===== src/rtl/opb_s2p_pkg.sv =====
// Shared definitions for the fabric-to-PPC snapshot register: word map,
// control/status bit positions, slave FSM states and bus bit-order helper.
package opb_s2p_pkg;

    localparam logic [1:0] WORD_DATA   = 2'd0;
    localparam logic [1:0] WORD_STATUS = 2'd1;
    localparam logic [1:0] WORD_CTRL   = 2'd2;

    localparam int CTRL_FREEZE  = 0;
    localparam int CTRL_CLR_OVR = 1;
    localparam int CTRL_CLR_CNT = 2;

    localparam int STAT_FRESH   = 0;
    localparam int STAT_OVERRUN = 1;
    localparam int STAT_FREEZE  = 2;

    typedef enum logic [1:0] {
        ST_IDLE = 2'd0,
        ST_ACK  = 2'd1,
        ST_HOLD = 2'd2
    } ack_state_t;

    // OPB numbers bits big-endian: value bit k lives on bus bit 31-k.
    function automatic logic [0:31] to_opb(input logic [31:0] value);
        logic [0:31] bus;
        bus = 32'h0000_0000;
        for (int k = 0; k < 32; k++) begin
            bus[31-k] = value[k];
        end
        return bus;
    endfunction

endpackage


===== src/rtl/opb_slave_ack_fsm.sv =====
// Address decode and one-ack-per-select handshake for the OPB slave.
// ack_req/rd_en/wr_en are single-cycle strobes on the edge that accepts a transfer.
module opb_slave_ack_fsm
    import opb_s2p_pkg::*;
#(
    parameter logic [31:0] C_BASEADDR = 32'h0100_3900,
    parameter logic [31:0] C_HIGHADDR = 32'h0100_39FF
) (
    input  logic        clk,
    input  logic        rst,
    input  logic        select,
    input  logic [0:31] abus,
    input  logic        rnw,
    output logic        ack_req,
    output logic        rd_en,
    output logic        wr_en,
    output logic [1:0]  word
);

    ack_state_t state_r;
    ack_state_t state_next_s;
    logic       hit_s;
    logic       accept_s;

    assign hit_s    = select & (abus >= C_BASEADDR) & (abus <= C_HIGHADDR);
    assign accept_s = (state_r == ST_IDLE) & hit_s;
    assign ack_req  = accept_s;
    assign rd_en    = accept_s & rnw;
    assign wr_en    = accept_s & ~rnw;
    assign word     = abus[28:29];

    // State register; reset returns the slave to idle immediately.
    always_ff @(posedge clk or posedge rst) begin
        if (rst) begin
            state_r <= ST_IDLE;
        end else begin
            state_r <= state_next_s;
        end
    end

    // Next state: ack once, then wait for the master to release select.
    always_comb begin
        state_next_s = state_r;
        case (state_r)
            ST_IDLE: begin
                if (hit_s) state_next_s = ST_ACK;
                else       state_next_s = ST_IDLE;
            end
            ST_ACK: begin
                if (select) state_next_s = ST_HOLD;
                else        state_next_s = ST_IDLE;
            end
            ST_HOLD: begin
                if (select) state_next_s = ST_HOLD;
                else        state_next_s = ST_IDLE;
            end
            default: state_next_s = ST_IDLE;
        endcase
    end

endmodule


===== src/rtl/opb_register_simulink2ppc_snap.sv =====
// Fabric-to-PPC snapshot register. User logic strobes words in; the PPC reads
// the latest word plus a status word (fresh/overrun/freeze/update count).
module opb_register_simulink2ppc_snap
    import opb_s2p_pkg::*;
#(
    parameter logic [31:0] C_BASEADDR   = 32'h0100_3900,
    parameter logic [31:0] C_HIGHADDR   = 32'h0100_39FF,
    parameter int          C_OPB_AWIDTH = 32,
    parameter int          C_OPB_DWIDTH = 32,
    parameter              C_FAMILY     = "virtex5",
    parameter int          CNT_W        = 16
) (
    input  logic        OPB_Clk,
    input  logic        OPB_Rst,
    input  logic [0:31] OPB_ABus,
    input  logic [0:3]  OPB_BE,
    input  logic [0:31] OPB_DBus,
    input  logic        OPB_RNW,
    input  logic        OPB_select,
    input  logic        OPB_seqAddr,
    output logic [0:31] Sl_DBus,
    output logic        Sl_xferAck,
    output logic        Sl_errAck,
    output logic        Sl_retry,
    output logic        Sl_toutSup,
    input  logic [31:0] user_data_in,
    input  logic        user_valid
);

    logic [31:0]      snapshot_r;
    logic             fresh_r, overrun_r, freeze_r;
    logic [CNT_W-1:0] cnt_r;

    logic             ack_req_s, rd_en_s, wr_en_s;
    logic [1:0]       word_s;
    logic             ctrl_wr_s, clr_ovr_s, clr_cnt_s, capture_s, data_rd_s;
    logic             fresh_next_s, overrun_next_s, freeze_next_s;
    logic [CNT_W-1:0] cnt_next_s;
    logic [15:0]      cnt16_s;
    logic [31:0]      rdata_s;
    logic             unused_s;

    assign Sl_errAck  = 1'b0;
    assign Sl_retry   = 1'b0;
    assign Sl_toutSup = 1'b0;

    // Only the LS byte lane carries control bits; bursts are not supported.
    assign unused_s = ^{OPB_seqAddr, OPB_BE[0:2], OPB_DBus[0:28], |C_FAMILY,
                        (C_OPB_AWIDTH == 32'sd32), (C_OPB_DWIDTH == 32'sd32)};

    opb_slave_ack_fsm #(
        .C_BASEADDR (C_BASEADDR),
        .C_HIGHADDR (C_HIGHADDR)
    ) u_fsm (
        .clk     (OPB_Clk),
        .rst     (OPB_Rst),
        .select  (OPB_select),
        .abus    (OPB_ABus),
        .rnw     (OPB_RNW),
        .ack_req (ack_req_s),
        .rd_en   (rd_en_s),
        .wr_en   (wr_en_s),
        .word    (word_s)
    );

    assign ctrl_wr_s = wr_en_s & (word_s == WORD_CTRL) & OPB_BE[3];
    assign clr_ovr_s = ctrl_wr_s & OPB_DBus[31-CTRL_CLR_OVR];
    assign clr_cnt_s = ctrl_wr_s & OPB_DBus[31-CTRL_CLR_CNT];
    assign capture_s = user_valid & ~freeze_r;
    assign data_rd_s = rd_en_s & (word_s == WORD_DATA);
    assign cnt16_s   = 16'(cnt_r);

    // Flag/counter update rules: capture beats a read clear, set beats clear.
    always_comb begin
        fresh_next_s   = fresh_r;
        overrun_next_s = overrun_r;
        freeze_next_s  = freeze_r;
        cnt_next_s     = cnt_r;
        if (capture_s) begin
            fresh_next_s = 1'b1;
        end else if (data_rd_s) begin
            fresh_next_s = 1'b0;
        end else begin
            fresh_next_s = fresh_r;
        end
        overrun_next_s = (capture_s & fresh_r & ~data_rd_s) | (overrun_r & ~clr_ovr_s);
        if (clr_cnt_s) begin
            cnt_next_s = capture_s ? CNT_W'(1) : CNT_W'(0);
        end else if (capture_s) begin
            cnt_next_s = cnt_r + CNT_W'(1);
        end else begin
            cnt_next_s = cnt_r;
        end
        if (ctrl_wr_s) begin
            freeze_next_s = OPB_DBus[31-CTRL_FREEZE];
        end else begin
            freeze_next_s = freeze_r;
        end
    end

    // Read mux over the register contents present at the accepting edge.
    always_comb begin
        rdata_s = 32'h0000_0000;
        case (word_s)
            WORD_DATA:   rdata_s = snapshot_r;
            WORD_STATUS: rdata_s = {cnt16_s, 13'd0, freeze_r, overrun_r, fresh_r};
            WORD_CTRL:   rdata_s = {31'd0, freeze_r};
            default:     rdata_s = 32'h0000_0000;
        endcase
    end

    // Snapshot, flags and counter storage.
    always_ff @(posedge OPB_Clk or posedge OPB_Rst) begin
        if (OPB_Rst) begin
            snapshot_r <= 32'h0000_0000;
            fresh_r    <= 1'b0;
            overrun_r  <= 1'b0;
            freeze_r   <= 1'b0;
            cnt_r      <= CNT_W'(0);
        end else begin
            if (capture_s) begin
                snapshot_r <= user_data_in;
            end else begin
                snapshot_r <= snapshot_r;
            end
            fresh_r   <= fresh_next_s;
            overrun_r <= overrun_next_s;
            freeze_r  <= freeze_next_s;
            cnt_r     <= cnt_next_s;
        end
    end

    // Bus outputs: driven only in our own ack cycle so the wired-OR bus stays clean.
    always_ff @(posedge OPB_Clk or posedge OPB_Rst) begin
        if (OPB_Rst) begin
            Sl_xferAck <= 1'b0;
            Sl_DBus    <= 32'h0000_0000;
        end else begin
            Sl_xferAck <= ack_req_s;
            if (rd_en_s) begin
                Sl_DBus <= to_opb(rdata_s);
            end else begin
                Sl_DBus <= 32'h0000_0000;
            end
        end
    end

endmodule


===== config.mk =====
export PLATFORM = ihp-sg13g2
export DESIGN_NAME = opb_register_simulink2ppc_snap
export DESIGN_NICKNAME = d
export VERILOG_FILES = /design/src/rtl/opb_s2p_pkg.sv /design/src/rtl/opb_slave_ack_fsm.sv /design/src/rtl/opb_register_simulink2ppc_snap.sv
export SDC_FILE = /design/constraint.sdc
export NUM_CORES = 1
export LEC_CHECK = 0
export ABC_AREA = 1
export ABC_CLOCK_PERIOD_IN_PS = 2300
export BUFFER_PORTS_ARGS = -buffer_cell sg13g2_buf_2
export CORE_UTILIZATION = 51
export CTS_CLUSTER_DIAMETER = 30
export DETAILED_ROUTE_END_ITERATION = 7
export GPL_TIMING_DRIVEN = 1
export PLACE_DENSITY = 0.82
export SETUP_SLACK_MARGIN = 0.2
export SYNTH_ARGS = -nofsm -noshare
export SYNTH_HDL_FRONTEND = slang
export SYNTH_SLANG_ARGS = --single-unit

===== constraint.sdc =====
create_clock -name OPB_Clk -period 2.3 [get_ports OPB_Clk]
set_input_delay 0.345 -clock OPB_Clk [delete_from_list [all_inputs] [get_ports OPB_Clk]]
set_output_delay 0.345 -clock OPB_Clk [all_outputs]
set_load 0.02 [all_outputs]

[Yosys cells after proc, flatten, opt, wreduce, memory -nomap -nowiden]
Cells that the tools add are included.
W data, S select, Z words.
Storage, ports and cells
  register bits after elaboration: 86
  input bits: 106
  output and inout bits: 36
  logic and storage cells: 49
Operators by class
  add/sub/neg operators: 1
  order comparisons: 2
  eq/ne operators: 4
  mux-type cells: 10
  bitwise logic cells: 19
  reduce and logical (&&, ||, !) cells: 5
Operators by type and width (number)
  $pmux W32 S3: 1
  $ge A32 B25 Y1 const B: 1
  $le A32 B25 Y1 const B: 1
  $mux W16: 2
  $mux W32: 1
  $add A16 B1 Y16 const B: 1
  $and A1 B1 Y1: 14
  $eq A2 B1 Y1 const B: 2
  $eq A2 B2 Y1 const B: 2
  $logic_not A2 Y1: 2
  $mux W1: 4
  $not A1 Y1: 4
  $pmux W2 S2: 1
  $reduce_bool A2 Y1: 2
  $mux W2: 1
  $reduce_or A2 Y1: 1
  $or A1 B1 Y1: 1

[Depth between registers and ports, before layout]
Gate-level depths: netlist of run 1.
  depth in word-level cells: 11
  depth in mapped cells: 11
  depth with buffers taken out: 10

[Cells and area by module]
A second synthesis of run 1 with hierarchy kept.
Unflattened totals
  cell total of the unflattened synthesis: 342
  area, all modules: 6441.1 um2
By module, submodules not included
  opb_register_simulink2ppc_snap: instances 1, cells each 302, area each 6031.1 um2, sequential area each 4115.1 um2
  opb_slave_ack_fsm: instances 1, cells each 40, area each 410.1 um2, sequential area each 98.0 um2

[Worst setup path after synthesis of run 1]
Ideal clock, no wire load.
  kind: input to register
  start point: input port OPB_ABus[8] (netlist name)
  end point: register Sl_DBus[10] (netlist name)
  setup time: 128 ps
  arrival: 1150 ps
  data required time: 2172 ps
  setup slack: 1023 ps
  cell stages on the path: 10
  path buffers: 1
  cells stage by stage: inv_1 > nand2_1 > nor2_1 > nand3_1 > nor2_2 > nand2_2 > nor2b_2 > buf_8 > nand2_2 > o21ai_1
Between the ends
  cells in the longest elaborated chain, start to end: 6
  elaborated cells between the ends (all ways): 7
  those cells by class: 2 x order compare; 1 x mux; 4 x bitwise
Ends and longest elaborated chain
  from (decl): line opb_register_simulink2ppc_snap.sv:15  | input logic [0:31] OPB_ABus,
  $ge A32 B25 Y1: line opb_slave_ack_fsm.sv:25  | assign hit_s = select & (abus >= C_BASEADDR) & (abus <= C_HIGHADDR);
  $and A1 B1 Y1: line opb_slave_ack_fsm.sv:25
  $and A1 B1 Y1 *: line opb_slave_ack_fsm.sv:25
  $and A1 B1 Y1 *: line opb_slave_ack_fsm.sv:26  | assign accept_s = (state_r == ST_IDLE) & hit_s;
  named net ack_req_s: line opb_register_simulink2ppc_snap.sv:34  | logic ack_req_s, rd_en_s, wr_en_s;
  $and A1 B1 Y1 *: line opb_slave_ack_fsm.sv:28  | assign rd_en = accept_s & rnw;
  $mux W32 *: line opb_register_simulink2ppc_snap.sv:140  | if (rd_en_s) begin
  to (signal assigned): line opb_register_simulink2ppc_snap.sv:141  | Sl_DBus <= to_opb(rdata_s);
  to (decl): line opb_register_simulink2ppc_snap.sv:21  | output logic [0:31] Sl_DBus,
Mark *: on every way through the listed nets, which the timed path passes. The rest lies on a longest branch.
A chain may end at the register's enable or synchronous reset.

[Final worst setup path of run 1]
  start point: register u_fsm.state_r[0]
  end point: register Sl_DBus[4] (netlist name)
Between the ends
  cells in the longest elaborated chain, start to end: 4
Ends and longest elaborated chain
  from (decl): line opb_slave_ack_fsm.sv:20  | ack_state_t state_r;
  from (signal assigned): line opb_slave_ack_fsm.sv:37  | state_r <= state_next_s;
  $logic_not A2 Y1: line opb_slave_ack_fsm.sv:26
  $and A1 B1 Y1: line opb_slave_ack_fsm.sv:26
  named net ack_req_s: line opb_register_simulink2ppc_snap.sv:34
  $and A1 B1 Y1: line opb_slave_ack_fsm.sv:28
  $mux W32: line opb_register_simulink2ppc_snap.sv:140
The timed path passes the listed nets, and every way through them passes these cells.

==> flow_summary.yaml, run 1 <==
run_status:
  status: "complete, but fails checks"
  violations: "fanout limit"
clock_network:
  postCtsSetupBuffers: 0
  worstSkewPairLatency_ns: 0.34
  clk_path_buf_depth: 2
  cts_sinks: 85
  root_buffer: "buf_4"
  clkSlewWorstSetupHoldPaths_ns: 0.03
  cts_made_buffers: 17
  htreeDepth: 4
  cts_tree: "done"
  cts-resized-gates: 0
  cts-hold-fix-buffers: 0
critical_path:
  endpoint_kind: "register"
  critPathArrivalTime_ns: 1.68
  cp_max_fo: 8
  reg2reg_to: "Sl_DBus[4]"
  critPathLaunchType: "register"
  r2r_start: "u_fsm.state_r[0]"
  cp.required_ns: 2.50
  max_stage_delay_ns: 0.21
  reg2reg_depth: 10
  path_depth: 10
  path_buf_inv: 2
  path_cells: "nor2_2 -> nand2_2 -> nor2_1 -> nand2_1 -> nor2_2 -> nand2_2 -> nor2b_2 -> inv_4 -> buf_1 -> o21ai_1"
  cpMaxStageDelayCell: "nor2b_2"
  crit_family: "simple AND/OR/NAND/NOR gates"
  critPathKind: "reg -> reg"
  r2r_slack_ns: 0.82
placed_design:
  dp_hpwl_mm: 9.761
  place.gp.congestion: 0.4921
  dp_cells: 495
  numPortBuffers: 99
  dpl_cell_area_sq_um: 7755
sta:
  final_max_slew_viol_count: 0
  hold_ws_ns: 0.1859
  min_period_ns: 1.479
  skew_ns: 0.007355
  hold_violations: 0
  drv_fanout: 1
  fin_tns_setup_ns: 0
  worst_pin_slew_ns: 0.3001
  rsz0062_at_grt: "false"
  clock.fmax_mhz: 676.0
  setup_viol: 0
  fin_crit_sh: 0.6432
  relSlewSlack: 0.8803
synth:
  synth_top_cell_area_share: 0.6120
  ys_ff_latch: 85
  synth_ff_type: "dfrbpq_1"
  synth_cells: 381
  synth_most_common_cell: "dfrbpq_1"
  yosysSeqAreaShare: 0.6120
  syn_area_per_cell_sq_um: 17.86
  synthTopCellsByArea: "dfrbpq_1 (61%), nor2_1 (6.0%), mux2_1 (5.3%)"
  syn_area_sq_um: 6804
  yosys_warnings: 1
  synth.top_cells.by_count: "dfrbpq_1 (85), nor2_1 (56), inv_1 (49)"
  synth.distinct_cells: 27
  synth_top_area_cell: "dfrbpq_1"
floorplanning:
  dieArea_sq_um: 22650
  taps: 0
  core_sq_um: 13060
  start_util: 0.5208
  core.rowCount: 30
  chipWidth_um: 150.5
  fp.dieH_um: 150.5
  ioPinCount: 142
worst_hold_path:
  hold_start: "user_data_in[4]"
  min_path_cells: 3
  hp-class: "in -> reg"
  min_to: "snapshot_r[4]"
finish:
  fill_cells: 678
  post-route-cell-area_sq_um: 8207
  regArea_sq_um: 4164
  nets: 620
  multi_input_area_sq_um: 2177
  n_antenna_cell: 0
  drive_gt1_frac: 0.2792
  syn_to_final_growth_pct: 20.61
  fin_cells: 523
job:
  max_cap_viol_count: 0
routing:
  wirelength_mm: 12.19
  firstDrtPassIters: 4
  viasPerCell: 5.459
  wl_per_cell_um: 23.31
  num_vias: 2855
  antenna_left: 0
  drt_iter0_drc: 106
  drc_errors: 0
power_and_ir_drop:
  ir_drop_mv: 4.259
  p_total_mw: 3.313
  p_leak_nw: 352.8
  power_density_nw_per_um2: 403.7
grt:
  grt_pass1_wl_mm: 18.94
  gr-total-overflow: 0
  grt_use_total: 0.07582
  grt_max_degree: 17
  antenna_found_initial: 0
  grt_pass1_vias: 2985
==> flip-flops by register name, indices dropped and copies added (netlist names) <==
| register | cells |
|---|---|
| u_fsm.state_r | 2 |
| overrun_r | 1 |
| fresh_r | 1 |
| snapshot_r | 32 |
| cnt16_s | 16 |
| Sl_DBus | 32 |
| freeze_r | 1 |
==> per-stage QoR <==
step	setup slack (ns)	utilization
after floorplan	0.2758	-
after global placement	0.6308	0.5936
after detailed placement	0.5810	0.5936
after CTS	0.8238	0.6282
after global routing	0.6719	0.6282
final	0.8207	0.6282
==> routing by layer <==
| layer | GRT usage | routed length, um |
|---|---|---|
| Metal2 | 0.1998 | 6854 |
| Metal3 | 0.1134 | 4993 |
| Metal4 | 0 | 341 |
| Metal5 | 0 | 0 |
==> worst max path at each step <==
stage,startpoint,endpoint,slack (ns)
after floorplan,OPB_Rst,Sl_DBus[0],0.28
after global placement,OPB_ABus[9],Sl_DBus[15],0.63
after detailed placement,OPB_ABus[3],Sl_DBus[15],0.58
after CTS,u_fsm.state_r[0],Sl_DBus[4],0.82
after global routing,u_fsm.state_r[0],Sl_DBus[4],0.67
final,u_fsm.state_r[0],Sl_DBus[4],0.82
==> layout make-up <==
cell class,count,share of cell area
clock inverter,11,0.007296
tie,3,0.002653
clock buffer,17,0.04776
sequential,85,0.5074
multi-input combinational,229,0.2653
inverter,53,0.03692
timing repair buffer,125,0.1327
==> placed cells by master (no fill, tap or decap), drive strengths merged, types with 2 or more instances in the layout <==
cell and n:
nor3 17, nand4 7, nand3b 2, tielo 3, a21oi 16, inv 64, nand3 11, nor2b 11
nor2 67, xnor2 2, dfrbpq 85, mux2 20, buf 142, nand2b 5, nand2 47, o21ai 21
==> cells by family (layout without fill, tap and decap cells) <==
kind of cell	count (synthesis)	count (layout)	synth area share
AND/OR/NAND/NOR	169	169	0.2115
XOR/XNOR	2	2	0.004267
multiplexers	20	20	0.05333
other	1	3	0.001067
buffers and inverters	66	206	0.06693
flip-flops	85	85	0.6120
AO/OA/AOI/OAI	38	38	0.05093
==> worst register-to-register path: stages, from the launching register on <==
cell and delay (ns):
dfrbpq_1 0.19, nor2_2 0.10, nand2_2 0.07, nor2_1 0.07
nand2_1 0.07, nor2_2 0.13, nand2_2 0.08, nor2b_2 0.21
inv_4 0.09, buf_1 0.18, o21ai_1 0.15
==> report_power, final <==
part	internal [mW]	total, mW	switching [mW]
Combinational	0.111	0.246	0.136
Clock	0.539	0.913	0.374
Sequential	2.11	2.15	0.0434
(Power assumes the default switching activity.)
==> inputs of run 2 (changes only) <==
Settings changed: ABC_AREA 1 to 0, ABC_CLOCK_PERIOD_IN_PS 2300 to 1400, CORE_UTILIZATION 51 to 50, PLACE_DENSITY 0.82 to 0.81.
Clock period 2.3 ns to 1.4 ns, I/O delays scaled along.
==> flow_summary.yaml, run 2 <==
run_status:
  status: "complete, but fails checks"
  violations: "fanout limit"
synth:
  synth_cells: 295
  synth_ff_type: "dfrbpq_1"
  synthTopCellsByArea: "dfrbpq_1 (64%), mux2_1 (8.9%), nor2b_1 (3.8%)"
  synth_most_common_cell: "dfrbpq_1"
  synth_top_cell_area_share: 0.6382
  synth.distinct_cells: 31
  syn_area_sq_um: 6525
  synth.top_cells.by_count: "dfrbpq_1 (85), mux2_1 (32), nor2_1 (29)"
  synth_top_area_cell: "dfrbpq_1"
  yosys_warnings: 1
  yosysSeqAreaShare: 0.6382
  syn_area_per_cell_sq_um: 22.12
  ys_ff_latch: 85
grt:
  use_metal4: 0.001242
  grtUsagemetal2: 0.1884
  antenna_found_initial: 0
  grt_max_degree: 17
  grt_use_total: 0.07083
  gr-total-overflow: 0
  top_usage_layer: "Metal2"
  metal3_usage: 0.1036
  grt_pass1_wl_mm: 17.34
  grt_pass1_vias: 2595
routing:
  antenna_left: 0
  drt_iter0_drc: 116
  dr_wl_metal3_mm: 4.565
  wl_per_cell_um: 24.78
  wl_metal4_um: 235
  wirelength_metal2_mm: 6.594
  drc_errors: 0
  wirelength_mm: 11.42
  viasPerCell: 5.447
  firstDrtPassIters: 4
  num_vias: 2511
sta:
  fin_tns_setup_ns: 0
  fin_crit_sh: 0.8253
  clock.fmax_mhz: 865.5
  final_max_slew_viol_count: 0
  drv_fanout: 1
  relSlewSlack: 0.9025
  min_period_ns: 1.155
  setup_viol: 0
  worst_pin_slew_ns: 0.2445
  hold_ws_ns: 0.03719
  fin_ws_ns: 0.2446
  rsz0062_at_grt: "true"
  hold_violations: 0
  skew_ns: 0.004156
placed_design:
  numPortBuffers: 99
  place.gp.congestion: 0.4813
  post-place-ws_ns: 0.01873
  dpl_cell_area_sq_um: 7653
  dp_hpwl_mm: 8.960
finish:
  post-route-cell-area_sq_um: 8265
  nets: 558
  fill_cells: 579
  syn_to_final_growth_pct: 26.67
  layout_common_cells: "buf_2 (105), dfrbpq_1 (83), buf_1 (39)"
  n_antenna_cell: 0
  final_common_cell: "buf_2"
  drive_gt1_frac: 0.3579
  regArea_sq_um: 4168
  multi_input_area_sq_um: 2206
critical_path:
  r2r_start: "u_fsm.state_r[0]"
  cp.required_ns: 1.62
  cp_max_fo: 8
  path_cells: "nor2b_1 -> nand4_1 -> buf_2 -> buf_8 -> nor3_2 -> nand2_2 -> buf_8 -> nor2_2"
  critPathKind: "reg -> reg"
  path_buf_inv: 3
  crit_family: "simple AND/OR/NAND/NOR gates"
  critPathLaunchType: "register"
  crit_top_cell: "buf_8"
  max_stage_delay_ns: 0.19
  critPathArrivalTime_ns: 1.37
  endpoint_kind: "register"
  cpMaxStageDelayCell: "dfrbpq_2"
  critPathLaunch: "u_fsm.state_r[0]"
power_and_ir_drop:
  p_leak_nw: 323.7
  ir_drop_mv: 7.270
  power_density_nw_per_um2: 675.0
  p_total_mw: 5.579
job:
  max_cap_viol_count: 0
clock_network:
  htreeDepth: 4
  cts_tree: "done"
  root_buffer: "buf_4"
  worstSkewPairLatency_ns: 0.34
  clk_path_buf_depth: 2
  cts_made_buffers: 17
  cts_sinks: 85
  clkSlewWorstSetupHoldPaths_ns: 0.03
worst_hold_path:
  hold_start: "OPB_select"
  hp-class: "in -> reg"
floorplanning:
  dieArea_sq_um: 22270
  ioPinCount: 142
  chipWidth_um: 149.2
  taps: 0
  core_sq_um: 12470
  core.rowCount: 29
  fp.dieH_um: 149.2
  start_util: 0.5232
==> run 2: path summary, 6_finish.rpt <==
| path | end | slack [ns] | depth (start not counted) |
|---|---|---|---|
| worst max-delay path | Sl_DBus[4] | 0.24 | 8 |
| worst min-delay path | u_fsm.state_r[1] | 0.04 | 2 |
| worst max register to register | Sl_DBus[4] | 0.24 | 8 |
| worst min register to register | Sl_DBus[24] | 0.27 | 1 |
| max in group asynchronous | freeze_r | 0.71 | 5 |
| min in group asynchronous | cnt16_s[3] | 0.12 | 2 |
==> run 2: metrics by stage <==
step,util,instances
after global routing,0.6627,461
after CTS,0.6507,454
final,0.6627,461
after detailed placement,0.6137,425
after global placement,0.6131,424
after floorplan,-,297
==> run 2: routing by layer <==
metal / vias to the layer above / part of all wire
Metal5: - / 0.0025
Metal4: 3 / 0.021
Metal3: 51 / 0.40
Metal2: 1081 / 0.58
Metal1: 1376 / -
==> run 2: kinds of logic (layout without fill, tap and decap cells) <==
logic type                Yosys count  after routing  synth area share
and+or+nand+nor                   114            114            0.1649
DFF                                85             85            0.6382
muxes                              33             33           0.09205
AOI/OAI and AO/OA                  24             24           0.03448
buffers and inverters              21            185           0.03142
xor gates and xnor gates           17             17           0.03782
other                               1              3          0.001112
==> run 2: area by class of cell <==
class	instances	area share
tie cells	3	0.002634
repair buffers	151	0.1673
inverters	6	0.004171
clock inverters	11	0.007245
clock buffers	17	0.04742
multi-input cells	188	0.2670
flip-flops and latches	85	0.5043
==> run 2: timing repair <==
item / CTS / global route
endpoints found under the setup margin: 21 / 36
pin swaps: 1 / 15
hold buffers: 0 / 0
setup buffers: 1 / 7
resized for setup: 0 / 24
==> run 2: power breakdown <==
part | total (mW) | internal [mW] | switching, mW
registers | 3.62 | 3.51 | 0.113
clock network | 1.50 | 0.885 | 0.615
logic | 0.456 | 0.254 | 0.203
==> inputs of run 3 (changes only) <==
Settings changed: ABC_CLOCK_PERIOD_IN_PS 1400 to 1200.
Clock period 1.4 ns to 1.2 ns, I/O delays scaled along.
==> flow_summary.yaml, run 3 (same netlist as run 2, synthesis figures left out) <==
run_status:
  status: "complete, but fails checks"
  violations: "fanout limit"
worst_hold_path:
  min_path_cells: 2
  hold_start: "user_data_in[24]"
  min_to: "snapshot_r[24]"
  hp-class: "in -> reg"
finish:
  fill_cells: 560
  layout_common_cells: "buf_2 (115), dfrbpq_1 (83), mux2_1 (32)"
  fin_cells: 467
  syn_to_final_growth_pct: 30.23
  final_common_cell: "buf_2"
  drive_gt1_frac: 0.4047
  nets: 564
  n_antenna_cell: 0
routing:
  wirelength_mm: 12.19
  drc_errors: 0
  viasPerCell: 5.403
  antenna_left: 0
  drt_iter0_drc: 164
  num_vias: 2523
  firstDrtPassIters: 5
  wl_per_cell_um: 26.11
critical_path:
  cp.required_ns: 1.41
  reg2reg_depth: 7
  max_stage_delay_ns: 0.19
  cpMaxStageDelayCell: "dfrbpq_2"
  endpoint_kind: "register"
  path_depth: 7
  critPathLaunchType: "register"
  critPathArrivalTime_ns: 1.38
  cp_max_fo: 3
  path_buf_inv: 2
  r2r_start: "u_fsm.state_r[1]"
  r2r_slack_ns: 0.03
  path_cells: "nor2_2 -> nand4_1 -> buf_1 -> nor4_2 -> buf_2 -> a21o_1 -> xnor2_1"
  critPathKind: "reg -> reg"
  crit_family: "simple AND/OR/NAND/NOR gates"
  reg2reg_to: "cnt16_s[0]"
clock_network:
  cts_tree: "done"
  clkSlewWorstSetupHoldPaths_ns: 0.03
  worstSkewPairLatency_ns: 0.33
  cts_made_buffers: 17
  cts_sinks: 85
  htreeDepth: 4
  clk_path_buf_depth: 2
  root_buffer: "buf_4"
sta:
  relSlewSlack: 0.9150
  hold_violations: 0
  hold_ws_ns: 0.03137
  min_period_ns: 1.167
  final_max_slew_viol_count: 0
  rsz0062_at_grt: "true"
  fin_crit_sh: 0.9729
  drv_fanout: 1
  setup_viol: 0
  skew_ns: 0.004019
  worst_pin_slew_ns: 0.2132
  clock.fmax_mhz: 856.6
power_and_ir_drop:
  swShare: 0.1680
  switchingPower_mw: 1.101
  power_density_nw_per_um2: 771.2
  ir_drop_mv: 12.76
  power.internal_mw: 5.452
  p_leak_nw: 315.7
  pwr-share-clk: 0.267
  pwr-share-seq: 0.641
  p_total_mw: 6.553
  pwr-share-comb: 0.093
placed_design:
  dp_cells: 427
  place.gp.congestion: 0.4796
  dp_hpwl_mm: 9.401
  numPortBuffers: 99
floorplanning:
  start_util: 0.5232
  core_sq_um: 12470
  ioPinCount: 142
  taps: 0
  dieArea_sq_um: 22270
  fp.dieH_um: 149.2
  core.rowCount: 29
  chipWidth_um: 149.2
grt:
  grt_use_total: 0.07622
  grt_max_degree: 17
  antenna_found_initial: 0
  grt_pass1_wl_mm: 18.45
  grt_pass1_vias: 2739
  gr-total-overflow: 0
job:
  max_cap_viol_count: 0
## run 3: worst max path at each step
stage | from | to
2_1_floorplan | OPB_ABus[13] | cnt16_s[9]
3_3_place_gp | OPB_ABus[10] | cnt16_s[0]
3_5_place_dp | OPB_ABus[10] | cnt16_s[11]
4_1_cts | u_fsm.state_r[0] | cnt16_s[0]
5_1_grt | u_fsm.state_r[1] | cnt16_s[0]
6_report | u_fsm.state_r[1] | cnt16_s[0]
## run 3: routing by layer
metal	GRT usage	routed length (um)	up-vias
Metal1	-	-	1385
Metal2	0.2022	6984	1093
Metal3	0.1077	4722	45
Metal4	0.006624	488	0
Metal5	0	0	-
## run 3: metrics by stage
stage                     instance area (sq um)  utilization  setup WS [ns]  setup TNS, ns
after CTS                                  8381       0.6721        0.08277              0
after global routing                       8497       0.6814       -0.01812       -0.04304
final                                      8497       0.6814        0.03255              0
after detailed placement                   7784       0.6242        -0.1052         -2.705
after floorplan                            6603            -       0.008997              0
after global placement                     7784       0.6242       -0.07400         -1.452
## run 3: power by group through the flow
| stage | Sequential, mW | Clock [mW] | Combinational, mW |
|---|---|---|---|
| after global placement | 4.22 | 0 | 0.547 |
| after CTS | 4.19 | 1.79 | 0.593 |
| after global routing | 4.22 | 1.90 | 0.662 |
| final | 4.20 | 1.75 | 0.608 |
| after floorplan | 4.21 | 0 | 0.378 |
| after detailed placement | 4.23 | 0 | 0.576 |
## run 3: cell type report
class                           count  area [sq um]  share of cell area
Sequential cell                    85          4168              0.4905
Tie cell                            3         21.77            0.002562
Multi-Input combinational cell    188          2252              0.2650
Inverter                            6         38.10            0.004484
Clock inverter                     11         59.88            0.007047
Clock buffer                       17         391.9             0.04612
Timing Repair Buffer              157          1566              0.1843
## run 3: worst reg2reg max path: cells and delay by family, from the launching register on
| family | cells | stage delay [ns] |
|---|---|---|
| and+or+nand+nor | 3 | 0.40 |
| DFF | 1 | 0.19 |
| AOI/OAI and AO/OA | 1 | 0.12 |
| buffers and inverters | 2 | 0.26 |
| xor gates and xnor gates | 1 | 0.08 |
## run 3: timing repair
item,4_1_cts,5_1_grt
endpoints found under the hold margin,2,0
hold buffers,2,0
setup buffers,5,5
resized for setup,14,17
pin swaps,16,15
endpoints found under the setup margin,78,82
